$ cat src/rtl/pcie_rx_lane_deskew_ctrl_pkg.sv
// Shared types for the PCIe RX lane deskew controller:
// FSM state encoding and lane offset sizing.
package pcie_phy_rx_pkg;

  function automatic int off_w(input int max_skew);
    return (max_skew < 1) ? 1 : $clog2(max_skew + 1);
  endfunction

  localparam int DEF_MAX_SKEW = 7;
  localparam int DEF_OFF_W    = off_w(DEF_MAX_SKEW);

  typedef logic [DEF_OFF_W-1:0] lane_offset_t;

  typedef enum logic [2:0] {
    ST_IDLE,
    ST_WAIT_MARKER,
    ST_MEASURE,
    ST_APPLY,
    ST_SETTLE,
    ST_LOCKED,
    ST_ERROR
  } rx_deskew_state_e;

endpackage

$ cat src/rtl/pcie_rx_lane_deskew_ctrl_if.sv
// Lane status in, deskew controls out, between the PHY RX
// lanes (master) and the deskew controller (slave).
interface pcie_rx_lane_deskew_ctrl_if
  import pcie_phy_rx_pkg::*;
#(
  parameter int LANE_COUNT = 4,
  parameter int MAX_SKEW   = 7
);
  localparam int OFF_W = off_w(MAX_SKEW);

  logic                        enable;
  logic [LANE_COUNT-1:0]       lane_valid;
  logic [LANE_COUNT-1:0]       lane_marker;
  logic [LANE_COUNT*OFF_W-1:0] lane_delay_sel;
  logic                        descr_sync;
  logic                        rx_ready;
  logic                        lock_lost;
  logic                        align_error;

  modport master (
    output enable, lane_valid, lane_marker,
    input  lane_delay_sel, descr_sync, rx_ready,
    input  lock_lost, align_error
  );

  modport slave (
    input  enable, lane_valid, lane_marker,
    output lane_delay_sel, descr_sync, rx_ready,
    output lock_lost, align_error
  );
endinterface

$ cat src/rtl/pcie_rx_skew_measure.sv
// One marker window: the first marking lane opens it, each
// lane's first marker records its cycle offset in the window.
module pcie_rx_skew_measure
  import pcie_phy_rx_pkg::*;
#(
  parameter int LANE_COUNT = 4,
  parameter int MAX_SKEW   = 7,
  localparam int OFF_W     = off_w(MAX_SKEW)
) (
  input  logic                             clk,
  input  logic                             reset,
  input  logic                             start_i,
  input  logic                             clear_i,
  input  logic [LANE_COUNT-1:0]            mk_i,
  output logic                             done_o,
  output logic                             timeout_o,
  output logic [LANE_COUNT-1:0][OFF_W-1:0] offsets_o,
  output logic [OFF_W-1:0]                 max_offset_o
);
  localparam logic [OFF_W-1:0] SKEW_LAST = OFF_W'(MAX_SKEW);

  logic                             active_q, active_d;
  logic [OFF_W-1:0]                 wcnt_q, wcnt_d;
  logic [LANE_COUNT-1:0]            seen_q, seen_d;
  logic [LANE_COUNT-1:0]            new_mk;
  logic [LANE_COUNT-1:0][OFF_W-1:0] off_q, off_d;
  logic                             first;

  always_comb begin
    first     = start_i & ~active_q & (|mk_i);
    new_mk    = '0;
    seen_d    = seen_q;
    off_d     = off_q;
    wcnt_d    = wcnt_q;
    active_d  = active_q;
    done_o    = 1'b0;
    timeout_o = 1'b0;
    if (first) begin
      new_mk   = mk_i;
      seen_d   = mk_i;
      off_d    = '0;
      wcnt_d   = OFF_W'(1);
      active_d = 1'b1;
    end else if (active_q) begin
      new_mk = mk_i & ~seen_q;
      seen_d = seen_q | new_mk;
      for (int i = 0; i < LANE_COUNT; i++)
        if (new_mk[i]) off_d[i] = wcnt_q;
      wcnt_d = wcnt_q + 1'b1;
    end
    if (first || active_q) begin
      done_o    = &seen_d;
      timeout_o = active_q & ~done_o & (wcnt_q == SKEW_LAST);
      if (done_o || timeout_o) active_d = 1'b0;
    end
    if (clear_i) begin
      active_d  = 1'b0;
      seen_d    = '0;
      off_d     = '0;
      wcnt_d    = '0;
      done_o    = 1'b0;
      timeout_o = 1'b0;
    end
  end

  // Offsets are published combinationally so the FSM can act
  // on the cycle the window closes.
  always_comb begin
    max_offset_o = '0;
    for (int i = 0; i < LANE_COUNT; i++)
      if (off_d[i] > max_offset_o) max_offset_o = off_d[i];
  end

  assign offsets_o = off_d;

  always_ff @(posedge clk) begin
    if (!reset) begin
      active_q <= 1'b0;
      wcnt_q   <= '0;
      seen_q   <= '0;
      off_q    <= '0;
    end else begin
      active_q <= active_d;
      wcnt_q   <= wcnt_d;
      seen_q   <= seen_d;
      off_q    <= off_d;
    end
  end

endmodule

$ cat src/rtl/pcie_rx_lane_deskew_ctrl.sv
// Link-level RX deskew sequencer: acquire lane skew, program
// delays, reseed the descrambler and supervise lock.
module pcie_rx_lane_deskew_ctrl
  import pcie_phy_rx_pkg::*;
#(
  parameter int LANE_COUNT    = 4,
  parameter int MAX_SKEW      = 7,
  parameter int SETTLE_CYCLES = 4,
  parameter int ERR_THRESH    = 3,
  parameter int MAX_RETRIES   = 2
) (
  input logic                       clk,
  input logic                       reset,
  pcie_rx_lane_deskew_ctrl_if.slave rx
);
  localparam int OFF_W = off_w(MAX_SKEW);
  localparam int RW    = $clog2(MAX_RETRIES + 1);
  localparam int MW    = $clog2(ERR_THRESH + 1);
  localparam int SW    = $clog2(SETTLE_CYCLES + 1);
  localparam logic [RW-1:0] RETRY_MAX = RW'(MAX_RETRIES);
  localparam logic [MW-1:0] MIS_MAX   = MW'(ERR_THRESH);
  localparam logic [SW-1:0] SET_LAST  = SW'(SETTLE_CYCLES - 1);

  typedef logic [LANE_COUNT-1:0][OFF_W-1:0] offs_t;

  rx_deskew_state_e state_q, state_d;
  logic [RW-1:0]    retry_q, retry_d;
  logic [MW-1:0]    mis_q, mis_d;
  logic [SW-1:0]    scnt_q, scnt_d;
  offs_t            ref_q, ref_d;
  offs_t            dsel_q, dsel_d;
  logic             sync_q, sync_d;
  logic             ready_q, ready_d;
  logic             lost_q, lost_d;
  logic             aerr_q, aerr_d;

  logic [LANE_COUNT-1:0] mk;
  logic                  m_start, m_clear;
  logic                  m_done, m_timeout;
  offs_t                 m_offs, apply_sel;
  logic [OFF_W-1:0]      m_max;
  logic                  take;

  assign mk = rx.lane_valid & rx.lane_marker;

  pcie_rx_skew_measure #(
    .LANE_COUNT (LANE_COUNT),
    .MAX_SKEW   (MAX_SKEW)
  ) u_meas (
    .clk          (clk),
    .reset        (reset),
    .start_i      (m_start),
    .clear_i      (m_clear),
    .mk_i         (mk),
    .done_o       (m_done),
    .timeout_o    (m_timeout),
    .offsets_o    (m_offs),
    .max_offset_o (m_max)
  );

  always_comb begin
    for (int i = 0; i < LANE_COUNT; i++)
      apply_sel[i] = m_max - m_offs[i];
  end

  always_comb begin
    state_d = state_q;
    retry_d = retry_q;
    mis_d   = mis_q;
    scnt_d  = scnt_q;
    ref_d   = ref_q;
    dsel_d  = dsel_q;
    sync_d  = 1'b0;
    ready_d = ready_q;
    lost_d  = 1'b0;
    aerr_d  = aerr_q;
    m_start = 1'b0;
    m_clear = 1'b0;
    take    = 1'b0;
    unique case (state_q)
      ST_IDLE: begin
        m_clear = 1'b1;
        if (rx.enable) state_d = ST_WAIT_MARKER;
      end
      ST_WAIT_MARKER: begin
        m_start = 1'b1;
        if (m_done) take = 1'b1;
        else if (|mk) state_d = ST_MEASURE;
      end
      ST_MEASURE: begin
        m_start = 1'b1;
        if (m_done) begin
          take = 1'b1;
        end else if (m_timeout) begin
          retry_d = retry_q + 1'b1;
          if (retry_d == RETRY_MAX) begin
            state_d = ST_ERROR;
            aerr_d  = 1'b1;
          end else begin
            state_d = ST_WAIT_MARKER;
          end
        end
      end
      ST_APPLY: begin
        retry_d = '0;
        scnt_d  = '0;
        state_d = ST_SETTLE;
      end
      ST_SETTLE: begin
        if (scnt_q == SET_LAST) begin
          state_d = ST_LOCKED;
          ready_d = 1'b1;
          mis_d   = '0;
        end else begin
          scnt_d = scnt_q + 1'b1;
        end
      end
      ST_LOCKED: begin
        m_start = 1'b1;
        if (m_done && (m_offs == ref_q)) begin
          mis_d = '0;
        end else if (m_done || m_timeout) begin
          mis_d = mis_q + 1'b1;
          if (mis_d == MIS_MAX) begin
            mis_d   = '0;
            ready_d = 1'b0;
            lost_d  = 1'b1;
            state_d = ST_WAIT_MARKER;
          end
        end
      end
      ST_ERROR: begin
        m_clear = 1'b1;
        aerr_d  = 1'b1;
        ready_d = 1'b0;
      end
      default: state_d = ST_IDLE;
    endcase
    // Delays become visible together with the reseed pulse.
    if (take) begin
      state_d = ST_APPLY;
      sync_d  = 1'b1;
      ref_d   = m_offs;
      dsel_d  = apply_sel;
    end
    if (!rx.enable) begin
      state_d = ST_IDLE;
      retry_d = '0;
      mis_d   = '0;
      scnt_d  = '0;
      ref_d   = '0;
      dsel_d  = '0;
      sync_d  = 1'b0;
      ready_d = 1'b0;
      lost_d  = 1'b0;
      aerr_d  = 1'b0;
      m_clear = 1'b1;
    end
  end

  always_ff @(posedge clk) begin
    if (!reset) begin
      state_q <= ST_IDLE;
      retry_q <= '0;
      mis_q   <= '0;
      scnt_q  <= '0;
      ref_q   <= '0;
      dsel_q  <= '0;
      sync_q  <= 1'b0;
      ready_q <= 1'b0;
      lost_q  <= 1'b0;
      aerr_q  <= 1'b0;
    end else begin
      state_q <= state_d;
      retry_q <= retry_d;
      mis_q   <= mis_d;
      scnt_q  <= scnt_d;
      ref_q   <= ref_d;
      dsel_q  <= dsel_d;
      sync_q  <= sync_d;
      ready_q <= ready_d;
      lost_q  <= lost_d;
      aerr_q  <= aerr_d;
    end
  end

  assign rx.lane_delay_sel = dsel_q;
  assign rx.descr_sync     = sync_q;
  assign rx.rx_ready       = ready_q;
  assign rx.lock_lost      = lost_q;
  assign rx.align_error    = aerr_q;

endmodule

$ cat src/flat_wrapper.sv
// flat-port wrapper written by rule: the top's interface ports become plain ports
module pcie_rx_lane_deskew_ctrl_flat import pcie_phy_rx_pkg::*;
#(
  parameter int LANE_COUNT    = 4,
  parameter int MAX_SKEW      = 7,
  parameter int SETTLE_CYCLES = 4,
  parameter int ERR_THRESH    = 3,
  parameter int MAX_RETRIES   = 2
)
  (clk, reset, rx_enable, rx_lane_valid, rx_lane_marker, rx_lane_delay_sel, rx_descr_sync, rx_rx_ready, rx_lock_lost, rx_align_error);
  pcie_rx_lane_deskew_ctrl_if #(.LANE_COUNT(LANE_COUNT), .MAX_SKEW(MAX_SKEW)) rx_i ();
  input logic clk;
  input logic reset;
  input wire logic [$bits(rx_i.enable)-1:0] rx_enable;
  input wire logic [$bits(rx_i.lane_valid)-1:0] rx_lane_valid;
  input wire logic [$bits(rx_i.lane_marker)-1:0] rx_lane_marker;
  output wire logic [$bits(rx_i.lane_delay_sel)-1:0] rx_lane_delay_sel;
  output wire logic [$bits(rx_i.descr_sync)-1:0] rx_descr_sync;
  output wire logic [$bits(rx_i.rx_ready)-1:0] rx_rx_ready;
  output wire logic [$bits(rx_i.lock_lost)-1:0] rx_lock_lost;
  output wire logic [$bits(rx_i.align_error)-1:0] rx_align_error;
  assign rx_i.enable = rx_enable;
  assign rx_i.lane_valid = rx_lane_valid;
  assign rx_i.lane_marker = rx_lane_marker;
  assign rx_lane_delay_sel = rx_i.lane_delay_sel;
  assign rx_descr_sync = rx_i.descr_sync;
  assign rx_rx_ready = rx_i.rx_ready;
  assign rx_lock_lost = rx_i.lock_lost;
  assign rx_align_error = rx_i.align_error;
  pcie_rx_lane_deskew_ctrl #(.LANE_COUNT(LANE_COUNT), .MAX_SKEW(MAX_SKEW), .SETTLE_CYCLES(SETTLE_CYCLES), .ERR_THRESH(ERR_THRESH), .MAX_RETRIES(MAX_RETRIES)) u_core (.clk(clk), .reset(reset), .rx(rx_i));
endmodule
$ cat config.mk
export PLATFORM = asap7
export DESIGN_NAME = pcie_rx_lane_deskew_ctrl_flat
export DESIGN_NICKNAME = d
export VERILOG_FILES = /design/src/rtl/pcie_rx_lane_deskew_ctrl_pkg.sv /design/src/rtl/pcie_rx_lane_deskew_ctrl_if.sv /design/src/rtl/pcie_rx_skew_measure.sv /design/src/rtl/pcie_rx_lane_deskew_ctrl.sv /design/src/flat_wrapper.sv
export SDC_FILE = /design/constraint.sdc
export NUM_CORES = 1
export LEC_CHECK = 0
export BUFFER_PORTS_ARGS = -buffer_cell BUFx2_ASAP7_75t_R
export CORE_MARGIN = 2
export CORE_UTILIZATION = 45
export CORNER = TC
export CTS_CLUSTER_DIAMETER = 20
export DETAILED_ROUTE_END_ITERATION = 16
export PLACE_DENSITY = 0.63
export SLEW_MARGIN = 20
export SYNTH_ARGS = -nofsm -noshare
export SYNTH_HDL_FRONTEND = slang
export SYNTH_SLANG_ARGS = --single-unit
$ cat constraint.sdc
# times in ps, capacitances in fF
create_clock -name clk -period 734 [get_ports clk]
set_clock_uncertainty 20 [all_clocks]
set_input_delay 36.7 -clock clk [delete_from_list [all_inputs] [get_ports clk]]
set_output_delay 36.7 -clock clk [all_outputs]
set_load 3 [all_outputs]
==> out/metrics.yaml, run 1 <==
rows: 42
synth.top_cell.area_share_pct: 27.5
finalSetupViolations: 0
layout-drive-gt1-share_pct: 33.3
vdd_ir_drop_max_mv: 1.00
crit_required_ps: 766
start_util_pct: 46.7
dp_hpwl_um: 1060
clk_latency_ps: 64
synth_cells: 494
yosysUniqueCellTypes: 42
grt.overflow.total: 0
crit_path_start_kind: "register"
slew_headroom_pct: 56.4
grt_pass1_wl_um: 2180
total_power_mw: 0.206
power.leakage_nw: 65.2
grt_pass1_vias: 4260
synthTopCellsByArea: "DFFHQNx1 28%, OA211x2 5.9%, NAND2x1 5.6%, AND3x1 5.1%, AO31x2 4.2%"
synth_seq_cells: 58
wl_per_cell_um: 2.29
status: "completed"
port_buffers: 26
synth-xor-area-share_pct: 1.87
synth_area_um2: 61.5
synth_largest_area_cell: "DFFHQNx1"
clock_path_buffers: 2
postSynthNetCount: 508
final_cell_mix: "58 x DFFHQNx1, 48 x INVx1, 39 x NAND2x1"
routed_wl_um: 1380
clock_sinks: 58
hold_path.class: "in2reg"
power_density_nw_per_um2: 3130
cts_root_buf: "BUFx4"
fmax_mhz: 1590
io_pins: 27
first_pass_iters: 4
critPathCaptureType: "register"
coreArea_um2: 132
route.detailed.drc: 0
drtAntennaViolNets: 0
synth_warnings: 1
synth-simple-area-share_pct: 30.5
first_iter_violations: 140
grt.total_usage_pct: 6.87
dieArea_um2: 246
synthArstFlopShare_pct: 0
ys_seq_area_share_pct: 27.5
fin_crit_ps: 631
fill_cells: 678
grt_max_degree: 27
nets: 526
crit_fanout: 16
hold_viol: 0
area_delta_synth_final_pct: 7.38
diodes: 0
synth_area_per_cell_um2: 0.124
die_w_um: 15.7
setup_tns_ps: 0
cts_max_level: 3
tightest_slew_ps: 140
cp.arrival_ps: 662
synth_compound_area_share_pct: 31.0
viasPerCell: 7.94
synth_adder_area_share_pct: 1.21
layout_commonest_cell: "DFFHQNx1"
fin_crit_sh_pct: 85.9
ys.flop_type: "DFFHQNx1"
criticalPathCategory: "reg2reg"
maxCapViolCount: 0
drv_slew: 0
gp_congestion: 0.572
numCtsBuffers: 9
cts_tree: "done"
synth_comb_area_leader: "compound AO/OA/AOI/OAI gates"
die_h_um: 15.7
vias: 4774
rsz0062_at_grt: "no"
path_clk_slew_ps: 20
post_cts_resized: 0
final_util_pct: 50.1
## what timing repair did
item,CTS,global route
setup buffers,0,0
hold buffers,2,0
endpoints found under the hold margin,14,0
setup endpoints to repair,0,0
## Yosys cell counts (all sizes together) (6+ instances only)
cell	number
DFFHQN	58
INV	52
NAND2	40
AND3	36
OA211	31
BUF	30
AND2	28
AO21	27
OR3	26
OA21	21
AND4	18
OR4	13
AND5	11
AO31	11
AOI211	9
NOR2	9
AO32	8
AOI21	8
OR2	8
AOI22	6
XNOR2	6
## logic make-up (layout without fill, tap and decap cells)
logic type,after synthesis,after routing
adders and majority gates,4,4
DFF,58,58
xor gates and xnor gates,7,7
and+or+nand+nor,198,198
AOI/OAI and AO/OA,145,145
buffers and inverters,82,105
## final timing paths
check,start,endpoint,slack (ps),cells past startpoint
max reg2reg,u_core.u_meas.active_q,u_core.rx.lane_delay_sel[4],103,13
max,u_core.u_meas.active_q,u_core.rx.lane_delay_sel[4],103,13
min reg2reg,u_core.rx.lane_delay_sel[10],u_core.rx.lane_delay_sel[10],44,2
min,rx_lane_marker[3],u_core.u_meas.seen_q[3],11,4
## registers in the layout (all words and copies together), names as in the netlist
name / cells
u_core.mis_q: 2
u_core.ref_q: 12
u_core.retry_q: 2
u_core.rx.align_error: 1
u_core.rx.descr_sync: 1
u_core.rx.lane_delay_sel: 12
u_core.rx.lock_lost: 1
u_core.rx.rx_ready: 1
u_core.scnt_q: 3
u_core.state_q: 3
u_core.u_meas.active_q: 1
u_core.u_meas.off_q: 12
u_core.u_meas.seen_q: 4
u_core.u_meas.wcnt_q: 3
## report_power, final
group	internal [mW]	total [mW]	switching (mW)
logic	0.0114	0.0347	0.0233
registers	0.0944	0.0954	0.000947
clock network	0.0398	0.0763	0.0365
total	0.146	0.206	0.0608
## per-stage QoR
| stage | setup WS, ps | cell area (um^2) | std cells | hold WS, ps |
|---|---|---|---|---|
| 6_report | 103 | 66.0 | 601 | 11.3 |
| 3_3_place_gp | 114 | 64.1 | 583 | 43.2 |
| 3_5_place_dp | 107 | 64.1 | 583 | 43.9 |
| 4_1_cts | 110 | 66.0 | 601 | 7.04 |
| 2_1_floorplan | 184 | 61.5 | 494 | 33.5 |
| 5_1_grt | 82.7 | 66.0 | 601 | 8.26 |
## critical path, cell delays in order (launching register included)
cell,delay [ps]
DFFHQNx1,111
INVx2,56
AND4x1,40
OR3x1,41
OR3x1,41
OA21x2,27
OR4x1,38
AO32x1,50
NAND2x1,49
AND2x2,34
OAI21x1,15
FAx1,47
NAND2x1,19
OA211x2,28
## cell type report
cell class / count / area [um^2] / area share [%]
multi-input cells: 354 / 39.7 / 60.1
flip-flops and latches: 58 / 16.9 / 25.6
repair buffers: 37 / 2.83 / 4.29
well taps: 84 / 2.45 / 3.71
inverters: 52 / 2.36 / 3.58
clock buffers: 13 / 1.56 / 2.36
clock inverters: 3 / 0.219 / 0.331
## layer usage
layer	vias to the layer above	GRT usage, %	routed length [um]
M4	34	2.17	135
M3	292	13.4	679
M2	2605	16.0	533
M7	-	0	0
M5	2	1.67	29
M1	1841	-	-
M6	0	0	0
Power figures use the tool's default switching activity.
==> run 2: changes to the inputs <==
--- a/config.mk
+++ b/config.mk
@@ -6,12 +6,13 @@
 export NUM_CORES = 1
 export LEC_CHECK = 0
 export BUFFER_PORTS_ARGS = -buffer_cell BUFx2_ASAP7_75t_R
+export CAP_MARGIN = 40
 export CORE_MARGIN = 2
-export CORE_UTILIZATION = 45
+export CORE_UTILIZATION = 62
 export CORNER = TC
 export CTS_CLUSTER_DIAMETER = 20
 export DETAILED_ROUTE_END_ITERATION = 16
-export PLACE_DENSITY = 0.63
+export PLACE_DENSITY = 0.82
 export SLEW_MARGIN = 20
 export SYNTH_ARGS = -nofsm -noshare
 export SYNTH_HDL_FRONTEND = slang
==> run 2 against run 1 <==
Against the previous run:
- hold slack worse by 8.0 ps
- global-route usage is 1.3 points higher
- die area is 21% lower
- via count is 0.31% lower
- worst setup slack worse by 14 ps
- flip-flop and latch count stayed put
==> out/metrics.yaml, run 2 (synthesized netlist as in run 1, its figures left out) <==
viasPerCell: 8.08
first_pass_iters: 4
p_clk_share_pct: 34.2
worst_slack_ps: 88.7
r2r-end: "u_core.rx.lane_delay_sel[4]"
whs_ps: 3.29
critical_path.cell_chain: "BUFx3 > INVx2 > OR3x1 > AO211x2 > OA211x2 > OA21x2 > OR4x1 > AO32x1 > NAND2x1 > AND2x2 > OAI21x1 > FAx1 > NAND2x1 > OA211x2"
grt_pass1_vias: 4306
maxCapViolCount: 0
vias: 4759
dp_hpwl_um: 1000
io_pins: 27
cp.arrival_ps: 677
wl_per_cell_um: 2.23
routed_wl_um: 1310
path_delay_family: "compound AO/OA/AOI/OAI gates"
drv_slew: 0
tightest_slew_ps: 137
status: "completed"
cts_tree: "done"
grt_pass1_wl_um: 2110
grt.m2_usage_pct: 18.0
final_area_um2: 65.4
area_delta_synth_final_pct: 6.45
reg2reg_slack_ps: 89
r2r-start: "u_core.state_q[2]"
numCtsBuffers: 9
critPathSlowestCell: "OA211x2"
crit_cells: 14
m4_usage_pct: 3.11
diodes: 0
fin_crit_sh_pct: 87.9
p_sw_mw: 0.0578
route.detailed.drc: 0
hold_path.class: "in2reg"
clock_path_buffers: 2
critPathCaptureType: "register"
nets: 526
grt.overflow.total: 0
cell_internal_pwr_mw: 0.139
drtAntennaViolNets: 0
vdd_ir_drop_max_mv: 1.29
die_h_um: 14.0
gp_congestion: 0.624
fin_crit_ps: 645
r2r_cells: 14
clk_latency_ps: 64
power_density_nw_per_um2: 3010
final_cell_mix: "58 x DFFHQNx1, 48 x INVx1, 39 x NAND2x1, 39 x BUFx2, 36 x AND3x1"
startpoint: "u_core.state_q[2]"
grt.total_usage_pct: 8.21
place_ws_ps: 98.6
power_frac_seq_pct: 48.2
path_clk_slew_ps: 30
fmax_mhz: 1550
rsz0062_at_grt: "no"
layout-drive-gt1-share_pct: 33.3
power_frac_comb_pct: 17.6
slew_headroom_pct: 57.1
grt_max_degree: 27
layout_commonest_cell: "DFFHQNx1"
hold_viol: 0
clock_sinks: 58
gr-max-usage-layer: "M2"
cp_num_buf_inv: 2
grt.m3_usage_pct: 16.6
start_util_pct: 64.0
power.leakage_nw: 64.8
swShare_pct: 29.4
rows: 36
crit_required_ps: 766
cts_max_level: 3
placed_area_um2: 63.7
critical_path.max_stage_delay_ps: 65
cts_setup_buffers: 0
finalSetupViolations: 0
coreArea_um2: 96.1
setup_tns_ps: 0
crit_path_start_kind: "register"
cts_root_buf: "BUFx2"
port_buffers: 26
dieArea_um2: 195
post_cts_resized: 0
crit_fanout: 21
endpoint: "u_core.rx.lane_delay_sel[4]"
first_iter_violations: 191
die_w_um: 14.0
criticalPathCategory: "reg2reg"
[run 2: cell types whose count changed in the layout (fill, tap and decap cells not counted)]
cell	before	now
BUFx2	28	39
BUFx4	9	0
BUFx4f	2	3
INVx3	3	0
[run 2: worst min-delay path by stage]
| stage | from | endpoint | slack [ps] | cells past startpoint |
|---|---|---|---|---|
| 2_1_floorplan | reset | u_core.mis_q[1] | 33 | 2 |
| 3_3_place_gp | u_core.rx.lane_delay_sel[10] | u_core.rx.lane_delay_sel[10] | 43 | 2 |
| 3_5_place_dp | u_core.rx.lane_delay_sel[10] | u_core.rx.lane_delay_sel[10] | 44 | 2 |
| 4_1_cts | rx_lane_marker[3] | u_core.u_meas.seen_q[3] | 1 | 4 |
| 5_1_grt | rx_lane_marker[3] | u_core.u_meas.seen_q[3] | 2 | 4 |
| 6_report | rx_lane_marker[3] | u_core.u_meas.seen_q[3] | 3 | 4 |
[run 2: layout make-up]
type,count,area [um^2]
clock buffer,16,1.56
fill,494,30.6
inverter,52,2.36
multi-input combinational,354,39.7
sequential,58,16.9
tap,72,2.10
timing repair buffer,37,2.83
[run 2: what timing repair did]
| item | CTS | global route |
|---|---|---|
| hold buffers | 2 | 0 |
| setup endpoints to repair | 0 | 0 |
| endpoints found under the hold margin | 14 | 0 |
[run 2: stage by stage]
| step | power [mW] | utilization, % | instances |
|---|---|---|---|
| 6_report | 0.197 | 68.1 | 589 |
| 5_1_grt | 0.201 | 68.1 | 589 |
| 4_1_cts | 0.197 | 68.1 | 589 |
| 3_5_place_dp | 0.133 | 66.3 | 571 |
| 3_3_place_gp | 0.133 | 66.3 | 571 |
| 2_1_floorplan | 0.130 | - | 494 |
[run 2: power by group through the flow]
stage	combinational (mW)	clock [mW]	sequential [mW]
global placement	0.0338	0	0.0989
floorplan	0.0310	0	0.0988
global route	0.0359	0.0707	0.0947
CTS	0.0343	0.0677	0.0947
detailed placement	0.0340	0	0.0989
finish	0.0347	0.0673	0.0947
[run 2: metal layers]
layer  vias to the layer above  routed length (um)
M1                        1843                   -
M2                        2552                 476
M3                         331                 652
M4                          33                 157
M5                           0                  28
M6                           0                   0
M7                           -                   0
[run 2: worst register-to-register path, delay by kind of cell (launching register included)]
kind	cells	stage delay [ps]
compound gates	6	254
simple gates	5	202
fa+ha+maj	1	47
flops	1	55
buf+inv	2	54
==> run 3: changes to the inputs <==
--- a/config.mk
+++ b/config.mk
@@ -7,12 +7,12 @@
 export LEC_CHECK = 0
 export BUFFER_PORTS_ARGS = -buffer_cell BUFx2_ASAP7_75t_R
 export CAP_MARGIN = 40
-export CORE_MARGIN = 2
-export CORE_UTILIZATION = 62
+export CORE_MARGIN = 1.5
+export CORE_UTILIZATION = 56
 export CORNER = TC
 export CTS_CLUSTER_DIAMETER = 20
 export DETAILED_ROUTE_END_ITERATION = 16
-export PLACE_DENSITY = 0.82
+export PLACE_DENSITY = 0.78
 export SLEW_MARGIN = 20
 export SYNTH_ARGS = -nofsm -noshare
 export SYNTH_HDL_FRONTEND = slang
==> constraint.sdc (replaced) <==
# times in ps, capacitances in fF
create_clock -name clk -period 520 [get_ports clk]
set_clock_uncertainty 20 [all_clocks]
set_input_delay 26 -clock clk [delete_from_list [all_inputs] [get_ports clk]]
set_output_delay 26 -clock clk [all_outputs]
set_load 3 [all_outputs]
==> run 3 against run 2 <==
Against the previous run:
- the flow now finishes with violations (setup timing)
- cell count rose by 14%
- global-route usage increased by 1.3 points
- wire length is 7.5% higher
- critical path type unchanged
- maximum frequency grew 23%
- core utilization rose by 0.37 points
- flip-flop and latch count is the same
- sequential share of layout area is 2.8 points lower
- die area fell by 6.8%
- register-to-register slack worse by 95 ps
- first-iteration DRC count down 50%
==> out/metrics.yaml, run 3 (synthesized netlist as in run 1, its figures left out) <==
status: "finished, violations left"
violations: "setup timing"
crit_path_start_kind: "register"
fin_crit_ps: 527
worst_slack_ps: -6.69
routed_wl_um: 1410
cts_root_buf: "BUFx2"
viasPerCell: 7.66
clk_latency_ps: 65
slew_headroom_pct: 59.2
port_buffers: 26
final_util_pct: 68.5
drv_slew: 0
grt.overflow.total: 0
layout_commonest_cell: "BUFx3"
clock_sinks: 58
drt-m2-wl_um: 529
critPathCaptureType: "register"
rows: 38
grt.total_usage_pct: 9.47
dp_hpwl_um: 1090
crit_required_ps: 551
die_h_um: 13.5
start_util_pct: 57.5
grt_pass1_wl_um: 2260
seqCellArea_um2: 16.9
whs_ps: 2.77
wl_per_cell_um: 2.09
cts_max_level: 3
dp.cells: 642
maxCapViolCount: 0
fill_cells: 549
multi_input_area_um2: 39.7
crit_fanout: 4
first_iter_violations: 96
hold_path.class: "in2reg"
finalSetupViolations: 1
area_delta_synth_final_pct: 19.1
cts_tree: "done"
drtAntennaViolNets: 0
rsz0062_at_grt: "yes"
dieArea_um2: 182
fin_crit_sh_pct: 101
layout-drive-gt1-share_pct: 42.5
clock_path_buffers: 2
route.m3.wl_um: 708
vias: 5166
diodes: 0
vdd_ir_drop_max_mv: 1.91
numCtsBuffers: 9
route.detailed.drc: 0
final_cell_mix: "80 x BUFx3, 58 x DFFHQNx1, 48 x INVx1"
final_cell_count_no_fill: 674
grt_pass1_vias: 4671
die_w_um: 13.5
first_pass_iters: 4
gp_congestion: 0.594
power.leakage_nw: 81.3
hold_viol: 0
fmax_mhz: 1900
path_clk_slew_ps: 36
nets: 607
power_density_nw_per_um2: 4180
wl_m4_um: 156
criticalPathCategory: "reg2reg"
io_pins: 27
tightest_slew_ps: 131
cp.arrival_ps: 558
grt_max_degree: 27
coreArea_um2: 107
==> run 3: changes by cell type in the layout (fill, tap and decap cells not counted) <==
| cell | previous run | this run |
|---|---|---|
| BUFx24 | 0 | 1 |
| OR3x1 | 26 | 25 |
| BUFx3 | 9 | 80 |
| INVx2 | 3 | 2 |
| BUFx6f | 0 | 6 |
| BUFx4f | 3 | 1 |
| BUFx2 | 39 | 42 |
| INVx3 | 0 | 3 |
| OR3x2 | 0 | 1 |
==> run 3: path summary, 6_finish.rpt <==
check / from / slack (ps) / endpoint / depth (start not counted)
max: u_core.state_q[2] / -7 / u_core.rx.lane_delay_sel[4] / 13
min: rx_lane_marker[3] / 3 / u_core.u_meas.seen_q[3] / 5
max reg2reg: u_core.state_q[2] / -7 / u_core.rx.lane_delay_sel[4] / 13
min reg2reg: u_core.rx.lane_delay_sel[5] / 43 / u_core.rx.lane_delay_sel[5] / 2
==> run 3: cell type report <==
cell class | count | share of cell area, %
multi-input cells | 354 | 54.2
flip-flops and latches | 58 | 23.1
repair buffers | 118 | 13.9
inverters | 52 | 3.25
well taps | 76 | 3.03
clock buffers | 14 | 2.31
clock inverters | 2 | 0.199
==> run 3: routing by layer <==
layer | share of wire (%) | track usage [%] | vias to the layer above
M6 | 0 | 0 | 0
M4 | 11 | 2.47 | 21
M2 | 37 | 22.2 | 2812
M5 | 1.3 | 1.75 | 0
M7 | 0 | 0 | -
M3 | 50 | 19.5 | 327
M1 | - | - | 2006
==> run 3: what timing repair did <==
action,4_1_cts,5_1_grt
setup endpoints to repair,1,4
pin swaps,0,8
setup buffers,0,10
endpoints found under the hold margin,23,1
hold buffers,5,1
resized for setup,1,4
gates cloned,0,0
==> run 3: worst max-delay path: stages (launching register included) <==
cell and delay, ps:
DFFHQNx1 70, XNOR2x2 43, AO21x1 28, OR3x1 39, OR3x1 41, OA22x2 30, OA211x2 42, OR4x1 42
NAND2x1 21, AND2x2 28, OAI21x1 14, FAx1 48, NAND2x1 16, OA211x2 28
==> run 3: stage by stage <==
step | total power [mW] | cell area [um^2] | setup TNS, ps | setup slack (ps)
floorplan | 0.183 | 61.5 | -53.3 | -26.6
global placement | 0.197 | 70.0 | 0 | 6.88
detailed placement | 0.198 | 70.0 | 0 | 1.59
CTS | 0.304 | 72.2 | 0 | 2.83
global route | 0.313 | 73.2 | -29.8 | -19.7
finish | 0.306 | 73.2 | -6.69 | -6.69
==> run 3: report_power, final <==
| part | internal (mW) | switching [mW] |
|---|---|---|
| clock network | 0.0591 | 0.0517 |
| logic | 0.0253 | 0.0360 |
| registers | 0.133 | 0.00117 |
